### config.mk
export PLATFORM = asap7
export DESIGN_NAME = line_compactor
export DESIGN_NICKNAME = d
export VERILOG_FILES = /design/src/rtl/line_compactor.sv
export SDC_FILE = /design/constraint.sdc
export NUM_CORES = 1
export LEC_CHECK = 0
export BUFFER_PORTS_ARGS = -buffer_cell BUFx2_ASAP7_75t_R
export CAP_MARGIN = 10
export CORE_MARGIN = 2
export CORE_UTILIZATION = 35
export CORNER = BC
export DETAILED_ROUTE_END_ITERATION = 16
export PLACE_DENSITY_LB_ADDON = 0.2
export REMOVE_ABC_BUFFERS = 1
export SYNTH_ARGS = -nofsm -noshare
export SYNTH_HDL_FRONTEND = slang
export SYNTH_SLANG_ARGS = --single-unit
### constraint.sdc
# times in ps, capacitances in fF
create_clock -name clk -period 320 [get_ports clk]
set_clock_uncertainty 20 [all_clocks]
set_input_delay 64 -clock clk [delete_from_list [all_inputs] [get_ports clk]]
set_output_delay 64 -clock clk [all_outputs]
set_load 3 [all_outputs]
### src/rtl/line_compactor.sv
`default_nettype none
// ============================================================================
//  Module   : line_compactor
//  Purpose  : Scans a line-based playfield held in external grid memory from
//             the bottom row upward, removes every full line, shifts the
//             remaining lines down and zero-fills the vacated rows at the top.
//  Options  : LINE_CLEAR_SCORE_EN - when defined, accumulates a saturating
//             score of lines_cleared^2 per completed operation.
//  Revision : 1.0 - initial release
// ============================================================================
module line_compactor #(
  parameter int DATA_W      = 8,
  parameter int ADDR_W      = 8,
  parameter int LINE_WIDTH  = 10,
  parameter int NUM_LINES   = 20,
  parameter int LINE_STRIDE = 12,
  parameter int BASE_ADDR   = 1
) (
  input  logic                           clk,
  input  logic                           rst,
  input  logic                           start,
  input  logic [DATA_W-1:0]              data_in,
  output logic                           busy,
  output logic                           done,
  output logic [$clog2(NUM_LINES+1)-1:0] lines_cleared,
  output logic                           we,
  output logic [ADDR_W-1:0]              addr,
  output logic [DATA_W-1:0]              data_out,
  output logic [15:0]                    score
);

  localparam int CNT_W = $clog2(NUM_LINES+1);
  // Row indices carry one extra MSB so "passed row 0" shows up as a set sign bit.
  localparam int ROW_W = $clog2(NUM_LINES) + 1;
  localparam int COL_W = $clog2(LINE_WIDTH+1);

  localparam logic [ROW_W-1:0] LAST_ROW = ROW_W'(NUM_LINES-1);
  localparam logic [COL_W-1:0] LAST_COL = COL_W'(LINE_WIDTH-1);
  localparam logic [COL_W-1:0] FULL_CNT = COL_W'(LINE_WIDTH);

  typedef enum logic [2:0] {
    S_IDLE  = 3'd0,
    S_CHECK = 3'd1,
    S_COPY  = 3'd2,
    S_FILL  = 3'd3,
    S_DONE  = 3'd4
  } state_t;

  state_t             state_q, state_d;
  logic [ROW_W-1:0]   src_q, src_d;
  logic [ROW_W-1:0]   dst_q, dst_d;
  logic [COL_W-1:0]   col_q, col_d;
  logic [COL_W-1:0]   cnt_q, cnt_d;
  logic               phase_q, phase_d;
  logic [CNT_W-1:0]   lines_q, lines_d;
  logic [CNT_W-1:0]   lines_cleared_q;

  logic [ROW_W-1:0]   row_sel;
  logic [COL_W-1:0]   col_sel;
  logic               addr_en;
  logic               row_done;
  logic [COL_W-1:0]   cnt_now;

  // Occupied-cell count including the cell arriving this cycle.
  assign cnt_now = cnt_q + COL_W'(data_in != '0);

  // Next-state, datapath updates and memory-port outputs.
  always_comb begin
    state_d  = state_q;
    src_d    = src_q;
    dst_d    = dst_q;
    col_d    = col_q;
    cnt_d    = cnt_q;
    phase_d  = phase_q;
    lines_d  = lines_q;
    busy     = (state_q != S_IDLE);
    done     = 1'b0;
    we       = 1'b0;
    data_out = '0;
    row_sel  = '0;
    col_sel  = '0;
    addr_en  = 1'b0;
    row_done = 1'b0;

    case (state_q)
      S_IDLE: begin
        if (start) begin
          src_d   = LAST_ROW;
          dst_d   = LAST_ROW;
          lines_d = '0;
          col_d   = '0;
          cnt_d   = '0;
          state_d = S_CHECK;
        end
      end

      S_CHECK: begin
        // Reads issue for columns 0..W-1; data lags one cycle, hence W+1 cycles.
        row_sel = src_q;
        col_sel = col_q;
        addr_en = (col_q != FULL_CNT);
        if (col_q != '0) begin
          cnt_d = cnt_now;
        end
        col_d = col_q + COL_W'(1);
        if (col_q == FULL_CNT) begin
          col_d = '0;
          cnt_d = '0;
          if (cnt_now == FULL_CNT) begin
            lines_d  = lines_q + CNT_W'(1);
            src_d    = src_q - ROW_W'(1);
            row_done = 1'b1;
          end else if (src_q == dst_q) begin
            src_d    = src_q - ROW_W'(1);
            dst_d    = dst_q - ROW_W'(1);
            row_done = 1'b1;
          end else begin
            phase_d = 1'b0;
            state_d = S_COPY;
          end
        end
      end

      S_COPY: begin
        addr_en = 1'b1;
        col_sel = col_q;
        if (!phase_q) begin
          row_sel = src_q;
          phase_d = 1'b1;
        end else begin
          row_sel  = dst_q;
          we       = 1'b1;
          data_out = data_in;
          phase_d  = 1'b0;
          col_d    = col_q + COL_W'(1);
          if (col_q == LAST_COL) begin
            col_d    = '0;
            src_d    = src_q - ROW_W'(1);
            dst_d    = dst_q - ROW_W'(1);
            row_done = 1'b1;
          end
        end
      end

      S_FILL: begin
        addr_en = 1'b1;
        row_sel = dst_q;
        col_sel = col_q;
        we      = 1'b1;
        col_d   = col_q + COL_W'(1);
        if (col_q == LAST_COL) begin
          col_d = '0;
          dst_d = dst_q - ROW_W'(1);
          if (dst_q == '0) begin
            state_d = S_DONE;
          end
        end
      end

      S_DONE: begin
        done    = 1'b1;
        state_d = S_IDLE;
      end

      default: begin
        state_d = S_IDLE;
      end
    endcase

    // After finishing a row: keep scanning, or clear leftover top rows, or finish.
    if (row_done) begin
      if (src_d[ROW_W-1]) begin
        state_d = dst_d[ROW_W-1] ? S_DONE : S_FILL;
      end else begin
        state_d = S_CHECK;
      end
    end
  end

  // Address arithmetic wraps naturally at ADDR_W bits.
  assign addr = addr_en ? (ADDR_W'(BASE_ADDR)
                           + ADDR_W'(row_sel) * ADDR_W'(LINE_STRIDE)
                           + ADDR_W'(col_sel))
                        : '0;

  // State and datapath registers.
  always_ff @(posedge clk or posedge rst) begin
    if (rst) begin
      state_q <= S_IDLE;
      src_q   <= '0;
      dst_q   <= '0;
      col_q   <= '0;
      cnt_q   <= '0;
      phase_q <= 1'b0;
      lines_q <= '0;
    end else begin
      state_q <= state_d;
      src_q   <= src_d;
      dst_q   <= dst_d;
      col_q   <= col_d;
      cnt_q   <= cnt_d;
      phase_q <= phase_d;
      lines_q <= lines_d;
    end
  end

  // Publish the result once per operation; it holds until the next completion.
  always_ff @(posedge clk or posedge rst) begin
    if (rst) begin
      lines_cleared_q <= '0;
    end else if (state_q == S_DONE) begin
      lines_cleared_q <= lines_q;
    end
  end

  assign lines_cleared = lines_cleared_q;

`ifdef LINE_CLEAR_SCORE_EN
  logic [15:0] score_q;
  logic [31:0] score_sum;

  assign score_sum = 32'(score_q) + 32'(lines_q) * 32'(lines_q);

  // Saturating score accumulation at each completion.
  always_ff @(posedge clk or posedge rst) begin
    if (rst) begin
      score_q <= '0;
    end else if (state_q == S_DONE) begin
      score_q <= (score_sum > 32'h0000_FFFF) ? 16'hFFFF : score_sum[15:0];
    end
  end

  assign score = score_q;
`else
  assign score = '0;
`endif

endmodule
`default_nettype wire

==> run_results.csv, run 1 <==
group,metric,value,unit
clocking,cts_tree,"built",
synthesis,synth_adder_area_share,0.0103,
synthesis,synth_seq_cells,34,
synthesis,ys_top_cells_by_area,"DFFASRHQNx1, AO21x1, AND2x2",
critical_path,worst-path-max-fanout,5,
synthesis,ys_seq_area_frac,0.284,
clocking,cts_made_buffers,5,
synthesis,synth_compound_area_frac,0.271,
layout,num-nets-final,512,
synthesis,ys_warn_count,1,
placement,dpl.cell_count,566,
critical_path,cp.arrival,319,ps
critical_path,worstPathRequired,236,ps
timing,rsz0062_at_grt,"yes",
synthesis,syn_inst,385,
power,p_per_area,20700,nW/um2
min_path,hold_class,"input port to asynchronous set/reset pin",
global_route,grt_pass1_vias,3549,
timing,final-setup-viol-count,6,
layout,syn2layout_area_growth,25.7,%
drt,detail-route-antenna-nets,0,
die,initial_utilization,0.362,
placement,dp_hpwl,884,um
die,die_area,237,um2
placement,port_buffers,34,
clocking,clkTransAtPathRegs,16,ps
power,ir_drop,3.63,mV
timing,min_period_over_period,1.26,
synthesis,synth_top_area_cell,"DFFASRHQNx1",
synthesis,synth_xor_area_frac,0.0388,
layout,fin_cells,583,
critical_path,startpoint_type,"register",
die,ios,51,
timing,tightest_slew,116,ps
placement,gp_congestion,0.585,
drt,routedWlPerCell,1.88,um
drt,drtIter0Drc,92,
die,coreArea,126,um2
clocking,h-tree-depth,2,
synthesis,synth.distinct_cells,40,
placement,place_area,54.4,um2
global_route,grt_max_degree,19,
critical_path,crit_chain,"NAND2x1 -> AO211x2 -> AND2x4 -> NOR2x2 -> MAJx2 -> FAx1 -> NOR2x1 -> OA211x2 -> BUFx3 -> AOI21x1 -> OA21x2 -> BUFx6f",
timing,hold_violations,0,
run_status,failed_checks,"setup timing",
timing,fin_crit,403,ps
critical_path,critPathSlowestCell,"DFFASRHQNx1",
global_route,grt_use_total,0.0537,
global_route,grt_overflow_total,0,
global_route,grt_pass1_wl,1710,um
timing,slew-limit-headroom,0.637,
synthesis,synth_comb_area_leader,"simple AND/OR/NAND/NOR gates",
critical_path,r2r_setup_slack,8,ps
drt,drt_wl_total,1100,um
drt,drc,0,
synthesis,avgSynthCellArea,0.118,um2
clocking,clock_latency,42,ps
timing,fin_setup_tns,-384,ps
clocking,cts.sinks,34,
die,core.rowCount,41,
die,die_h,15.4,um
power,total_leakage_power,36.4,nW
critical_path,slowest_delay,54,ps
synthesis,yosys.area_share.simple,0.295,
layout,fin_area,57.1,um2
critical_path,criticalPathCategory,"register to output port",
layout,num_antenna_cells,0,
flow_run,cap_violations,0,
critical_path,critPathCaptureType,"output port",
drt,vias,3770,
drt,dr.pass1.iters,3,
synthesis,yosysTopAreaCellShare,0.284,
layout,nFillCells,707,
clocking,cts-root-buf,"BUFx4",
clocking,cts.path.max_buffers,2,
synthesis,synthesis.area,45.5,um2
drt,viasPerCell,6.47,
power,power,0.00118,W
die,die_w,15.4,um
layout,drive_above_1_share,0.391,
timing,fmax,2480,MHz
synthesis,synth-main-ff-cell,"DFFASRHQNx1",
timing,worst_slack,-82.9,ps
synthesis,ys_async_sr_fraction,1.00,
run_status,status,"complete, but fails checks",
timing,drv_slew,0,
## cells in the mapped netlist (8+ instances only)
master and count:
OAI21x1 12, XNOR2x2 8, DFFASRHQNx1 34, OA21x2 17, NAND2x1 29, AND4x1 8, AND2x2 34, AND3x1 29
NOR2x1 16, BUFx2 31, OA211x2 12, INVx1 39, AO21x1 38, OR3x1 19
## per-stage QoR
stage	hold WS, ps	utilization	setup slack, ps
6_report	26.2	0.455	-82.9
5_1_grt	28.3	0.455	-96.6
4_1_cts	27.8	0.447	-86.4
3_5_place_dp	28.9	0.433	-44.5
3_3_place_gp	28.9	0.433	-41.2
2_1_floorplan	25.4	-	-92.2
## cells by family after synthesis
kind of cell             count (synthesis)
AND/OR/NAND/NOR                        149
XOR/XNOR                                11
buffers and inverters                   76
adder cells (fa/ha/maj)                  3
AO/OA/AOI/OAI                          110
flip-flops                              34
other                                    2
## layout make-up
type | count | area (um2) | share of cell area
Tie cell | 50 | 2.19 | 0.0383
Inverter | 40 | 1.78 | 0.0311
Multi-Input combinational cell | 274 | 28.5 | 0.499
Clock buffer | 8 | 0.991 | 0.0174
Timing Repair Buffer | 95 | 8.40 | 0.147
Tap cell | 82 | 2.39 | 0.0419
Sequential cell | 34 | 12.9 | 0.226
## repair_timing
action | in CTS | in global routing
cloned | 0 | 1
setup endpoints to repair | 8 | 8
hold buffers | 0 | 0
setup buffers | 2 | 6
pin swaps | 8 | 6
resized for setup | 13 | 10
## power breakdown
group	internal [W]	total (W)	switching [W]
Combinational	0.000434	0.000835	0.000401
Sequential	0.000174	0.000214	0.0000394
Clock	0.0000763	0.000131	0.0000552
## sequential cells by signal (all words and copies together) (netlist names)
signal,count
lines_q,5
col_q,4
dst_q,6
state_q,3
phase_q,1
cnt_q,4
src_q,6
lines_cleared,5
## cell usage in the layout, fill, tap and decap left out, types with 12 or more instances in the layout
master and count:
AND3x1 28, OA211x2 12, INVx1 39, OA21x2 17, AO21x1 38, OAI21x1 12
OR3x1 19, NOR2x1 15, BUFx2 29, TIELOx1 16, AND2x2 30, NAND2x1 29
DFFASRHQNx1 34, BUFx3 58, TIEHIx1 34
## worst paths after layout
check | startpoint | end | cells past startpoint
min reg2reg | lines_cleared[3]$_DFFE_PP0P_ | lines_cleared[3]$_DFFE_PP0P_ | 2
max | state_q[0]$_DFFE_PP0P_ | addr[7] | 12
min | rst | cnt_q[3]$_DFFE_PP0P_ | 2
min in group clk | lines_cleared[3]$_DFFE_PP0P_ | lines_cleared[3]$_DFFE_PP0P_ | 2
max in group asynchronous | rst | dst_q[0]$_DFFE_PP0P_ | 3
max reg2reg | state_q[0]$_DFFE_PP0P_ | state_q[0]$_DFFE_PP0P_ | 13
## routing by layer
metal  wire [um]  track usage  up-vias
M7             0            0        -
M6             0            0        0
M5            27       0.0156        0
M4           100       0.0198       20
M3           530        0.110      185
M2           437        0.115     2065
M1             -            -     1500
## critical path, delay by kind of cell, from the launching register on
kind	cells	cell delay [ps]
adder cells (fa/ha/maj)	2	56
flip-flops	1	54
buffers and inverters	2	27
AND/OR/NAND/NOR	4	59
AO/OA/AOI/OAI	4	79
Note: power is estimated with default switching activity, not from simulation.
==> run 2, diff against run 1 <==
--- a/config.mk
+++ b/config.mk
@@ -8,7 +8,7 @@
 export BUFFER_PORTS_ARGS = -buffer_cell BUFx2_ASAP7_75t_R
 export CAP_MARGIN = 10
 export CORE_MARGIN = 2
-export CORE_UTILIZATION = 35
+export CORE_UTILIZATION = 39
 export CORNER = BC
 export DETAILED_ROUTE_END_ITERATION = 16
 export PLACE_DENSITY_LB_ADDON = 0.2
==> constraint.sdc (replaced) <==
# times in ps, capacitances in fF
create_clock -name clk -period 320 [get_ports clk]
set_clock_uncertainty 20 [all_clocks]
set_input_delay 0 -clock clk [delete_from_list [all_inputs] [get_ports clk]]
set_output_delay 0 -clock clk [all_outputs]
set_load 3 [all_outputs]
==> run 2 against run 1 <==
Effect of this change:
- the flow still finishes with violations (setup timing)
- utilization grew 2.4 points
- die area down 7.6%
- first-iteration DRC count fell by 11%
- hold slack worse by 26 ps
- sequential share of layout area increased by 1.3 points
- power down 7.9%
- maximum frequency grew 15%
- via count shrank 0.66%
- critical path type unchanged
- critical endpoint is now addr[6]
- largest power group unchanged
==> run_results.csv, run 2 (synthesized netlist as in run 1, its figures left out) <==
group,metric,value,unit
clocking,cts.sinks,34,
drt,dr.pass1.iters,4,
timing,min_period_over_period,1.10,
critical_path,criticalPathCategory,"register to output port",
timing,final-setup-viol-count,4,
timing,tightest_slew,218,ps
timing,fin_crit,351,ps
global_route,grt_pass1_vias,3273,
timing,fmax,2850,MHz
clocking,clock_latency,43,ps
flow_run,cap_violations,0,
die,die_w,14.8,um
run_status,status,"complete, but fails checks",
critical_path,startpoint_type,"register",
min_path,hold_class,"input port to register",
layout,top_regs,"dst_q x6, src_q x6",
global_route,grt_overflow_total,0,
timing,rsz0062_at_grt,"yes",
power,total_leakage_power,32.5,nW
placement,gp_congestion,0.596,
placement,dp_hpwl,824,um
placement,place_area,51.2,um2
drt,vias,3745,
clocking,cts-root-buf,"BUFx4",
drt,routedWlPerCell,1.91,um
clocking,clkTransAtPathRegs,19,ps
clocking,cts.path.max_buffers,2,
die,die_area,219,um2
run_status,failed_checks,"setup timing",
die,die_h,14.8,um
critical_path,cp.arrival,331,ps
placement,port_buffers,34,
clocking,cts_tree,"built",
timing,hold_violations,0,
die,coreArea,113,um2
clocking,h-tree-depth,2,
clocking,cts_made_buffers,5,
layout,syn2layout_area_growth,18.7,%
critical_path,worstPathRequired,300,ps
die,core.rowCount,39,
global_route,grt_pass1_wl,1650,um
critical_path,critPathCaptureType,"output port",
timing,drv_slew,0,
drt,drt_wl_total,1060,um
layout,num-nets-final,485,
power,ir_drop,8.18,mV
die,initial_utilization,0.404,
die,ios,51,
layout,num_antenna_cells,0,
layout,fin_area,54.0,um2
timing,worst_slack,-30.9,ps
critical_path,worst-path-max-fanout,6,
power,power,0.00109,W
layout,layout.cells.most_common_list,"INVx1, BUFx2, AO21x1, DFFASRHQNx1, TIEHIx1",
global_route,grt_max_degree,35,
layout,drive_above_1_share,0.357,
drt,drtIter0Drc,82,
timing,slew-limit-headroom,0.319,
drt,viasPerCell,6.78,
global_route,grt_use_total,0.0580,
critical_path,r2r_setup_slack,23,ps
power,p_per_area,20100,nW/um2
layout,nFillCells,632,
drt,detail-route-antenna-nets,0,
drt,drc,0,
## run 2: per-stage QoR
step | utilization | TNS [ps] | hold slack, ps | instances | worst slack (ps)
final | 0.479 | -104 | 0.680 | 552 | -30.9
after global routing | 0.479 | -141 | 2.26 | 552 | -40.2
after CTS | 0.476 | -110 | 0.994 | 548 | -33.5
after detailed placement | 0.455 | 0 | 12.8 | 526 | 2.23
after global placement | 0.455 | 0 | 12.2 | 526 | 7.27
after floorplan | - | -82.9 | -6.02 | 397 | -28.2
## run 2: power by group
part           switching, W  internal [W]
Clock             0.0000634     0.0000433
Combinational      0.000376      0.000379
Sequential        0.0000508      0.000174
## run 2: what timing repair did
item,in CTS,in global routing
setup endpoints to repair,5,4
endpoints found under the hold margin,43,0
pin swaps,9,8
cloned,0,0
hold buffers,9,0
gates resized for setup,12,0
setup buffers,5,4
## run 2: layout make-up
class / instances / area, um2 / share of cell area
clock buffers: 5 / 0.510 / 0.00945
clock inverters: 3 / 0.248 / 0.00459
inverters: 40 / 1.78 / 0.0330
multi-input cells: 273 / 28.3 / 0.524
flip-flops and latches: 34 / 12.9 / 0.239
well taps: 78 / 2.27 / 0.0421
tie cells: 50 / 2.19 / 0.0405
repair buffers: 69 / 5.82 / 0.108
## run 2: metal layers
layer	up-vias	routed length [um]	GRT usage
M1	1444	-	-
M2	2042	407	0.130
M3	229	522	0.116
M4	30	104	0.0232
M5	0	23	0.0125
M6	0	0	0
M7	-	0	0
## run 2: worst max-delay path, stage by stage, from the launching register on
cell and delay (ps):
DFFASRHQNx1 57, NAND2x1 26, AO211x2 27, NAND2x1 9, AND3x4 21, AO21x1 20
FAx1 17, BUFx3 19, NOR2x1 7, OA211x2 33, XOR2x2 26, AND2x4 14
BUFx6f 12
## run 2: final timing paths
path,from,to,cells after the start
setup / recovery,state_q[0]$_DFFE_PP0P_,addr[6],12
hold / removal,data_in[4],cnt_q[0]$_DFFE_PP0P_,5
setup reg to reg,state_q[0]$_DFFE_PP0P_,state_q[2]$_DFFE_PP0P_,9
hold reg to reg,dst_q[4]$_DFFE_PP0P_,dst_q[4]$_DFFE_PP0P_,1
max in group asynchronous,rst,dst_q[2]$_DFFE_PP0P_,3
min in group asynchronous,rst,cnt_q[0]$_DFFE_PP0P_,3
==> run 3, diff against run 2 <==
--- a/config.mk
+++ b/config.mk
@@ -7,6 +7,7 @@
 export LEC_CHECK = 0
 export BUFFER_PORTS_ARGS = -buffer_cell BUFx2_ASAP7_75t_R
 export CAP_MARGIN = 10
+export CORE_ASPECT_RATIO = 0.8
 export CORE_MARGIN = 2
 export CORE_UTILIZATION = 39
 export CORNER = BC
==> run 3 against run 2 <==
Effect of this change:
- the flow still finishes with violations (setup timing)
- final cell count shrank 2.2%
- power down 1.2%
- critical path type unchanged
- flip-flop and latch count is the same
- largest power group unchanged
- global-route usage about the same
- first-iteration DRC count fell by 6.1%
- maximum frequency is 0.35% higher
- critical path depth fell by 1
- die area grew 0.24%
- setup slack gained 1.2 ps
- clock power barely moved
==> run_results.csv, run 3 (synthesized netlist as in run 1, its figures left out) <==
group,metric,value,unit
clocking,cts_tree,"built",
flow_run,cap_violations,0,
die,core.rowCount,35,
placement,port_buffers,34,
die,die_h,13.7,um
placement,dp_hpwl,839,um
layout,fin_area,53.2,um2
min_path,min_delay_path_depth,5,
critical_path,cp.arrival,330,ps
layout,layout.cells.most_common_list,"INVx1, AO21x1, BUFx2, DFFASRHQNx1, TIEHIx1",
layout,top_regs,"dst_q x6, src_q x6",
timing,tightest_slew,225,ps
die,ios,51,
die,initial_utilization,0.401,
drt,routedWlPerCell,1.96,um
drt,detail-route-antenna-nets,0,
drt,wl_m3,481,um
layout,num-nets-final,481,
min_path,hold_class,"input port to register",
critical_path,r2r_setup_slack,27,ps
critical_path,critPathCaptureType,"output port",
global_route,grt_use_total,0.0580,
timing,worst_slack,-29.7,ps
drt,m2_length,439,um
timing,final-setup-viol-count,4,
drt,m4_length,122,um
global_route,grt_pass1_vias,3290,
run_status,status,"complete, but fails checks",
placement,gp_congestion,0.598,
clocking,clock_latency,44,ps
clocking,cts.path.max_buffers,2,
critical_path,crit_path_start,"state_q[0]$_DFFE_PP0P_",
die,die_area,219,um2
drt,vias,3704,
clocking,cts.sinks,34,
timing,fin_crit,350,ps
timing,drv_slew,0,
layout,drive_above_1_share,0.349,
power,total_leakage_power,31.8,nW
power,p_per_area,20200,nW/um2
layout,syn2layout_area_growth,17.1,%
clocking,h-tree-depth,2,
critical_path,startpoint_type,"register",
die,coreArea,113,um2
global_route,grt_pass1_wl,1670,um
drt,drc,0,
global_route,grt_overflow_total,0,
placement,place_area,51.0,um2
drt,dr.pass1.iters,3,
timing,rsz0062_at_grt,"yes",
timing,whs,1.31,ps
timing,min_period_over_period,1.09,
run_status,failed_checks,"setup timing",
critical_path,worst-path-max-fanout,5,
drt,drtIter0Drc,77,
timing,hold_violations,0,
die,die_w,16.1,um
min_path,min_to,"src_q[4]$_DFFE_PP0P_",
drt,drt_wl_total,1060,um
layout,layout_commonest_cell,"INVx1",
power,power,0.00107,W
timing,fmax,2860,MHz
timing,slew-limit-headroom,0.297,
clocking,clkTransAtPathRegs,18,ps
power,ir_drop,4.05,mV
global_route,grt_max_degree,35,
critical_path,worstPathRequired,300,ps
clocking,cts-root-buf,"BUFx4",
layout,post-route-util,0.470,
critical_path,r2r-start,"state_q[0]$_DFFE_PP0P_",
critical_path,criticalPathCategory,"register to output port",
placement,dpl.cell_count,519,
clocking,cts_made_buffers,5,
critical_path,rr_worst_depth,9,
layout,num_antenna_cells,0,
min_path,hp-start,"start",
drt,viasPerCell,6.86,
critical_path,r2r-end,"state_q[2]$_DFFE_PP0P_",
layout,fin_cells,540,
==> run 3: cell count changes in the layout (fill, tap and decap cells not counted) <==
cell    delta
BUFx3      -3
AND3x1     +1
BUFx2      -1
AND2x4     -1
AND3x4     -1
AND2x2     +1
==> run 3: routing by layer <==
| layer | part of all wire | up-vias | track usage |
|---|---|---|---|
| M1 | - | 1436 | - |
| M2 | 0.41 | 2021 | 0.133 |
| M3 | 0.45 | 222 | 0.112 |
| M4 | 0.12 | 25 | 0.0261 |
| M5 | 0.015 | 0 | 0.00989 |
| M6 | 0 | 0 | 0 |
| M7 | 0 | - | 0 |
==> run 3: how the worst max path moves through the flow <==
stage	end	slack [ps]	depth (start not counted)
4_1_cts	addr[6]	-30	12
5_1_grt	addr[6]	-42	12
6_report	addr[6]	-30	11
3_3_place_gp	addr[6]	15	11
2_1_floorplan	addr[5]	-28	11
3_5_place_dp	addr[6]	10	11
==> run 3: report_power, final <==
part / leakage (nW) / switching [W] / internal [W] / total, W
Combinational: 27.6 / 0.000373 / 0.000368 / 0.000741
Clock: 0.560 / 0.0000657 / 0.0000433 / 0.000109
Sequential: 3.62 / 0.0000506 / 0.000174 / 0.000225
==> run 3: area by class of cell <==
class | count | area [um2]
Clock buffer | 5 | 0.510
Tap cell | 70 | 2.04
Fill cell | 619 | 60.1
Multi-Input combinational cell | 273 | 28.1
Clock inverter | 3 | 0.248
Inverter | 40 | 1.78
Sequential cell | 34 | 12.9
Timing Repair Buffer | 65 | 5.48
Tie cell | 50 | 2.19
==> run 3: repair_timing <==
item	4_1_cts	5_1_grt
endpoints found under the hold margin	43	1
setup buffers	4	0
pin swaps	6	4
hold buffers	8	1
endpoints found under the setup margin	4	4
resized for setup	8	3
==> run 3: critical path, stage by stage, from the launching register on <==
cell         delay, ps
DFFASRHQNx1         55
NAND2x1             19
AO211x2             23
AND2x2              22
NOR2x2              12
MAJx2               27
FAx1                31
NOR2x1              11
OA211x2             33
XOR2x2              26
AND2x4              14
BUFx6f              12
==> run 3: through the flow <==
| stage | worst slack [ps] | setup TNS [ps] |
|---|---|---|
| CTS | -30.1 | -108 |
| global route | -41.6 | -153 |
| finish | -29.7 | -106 |
| floorplan | -28.2 | -82.9 |
| detailed placement | 9.55 | 0 |
| global placement | 14.8 | 0 |
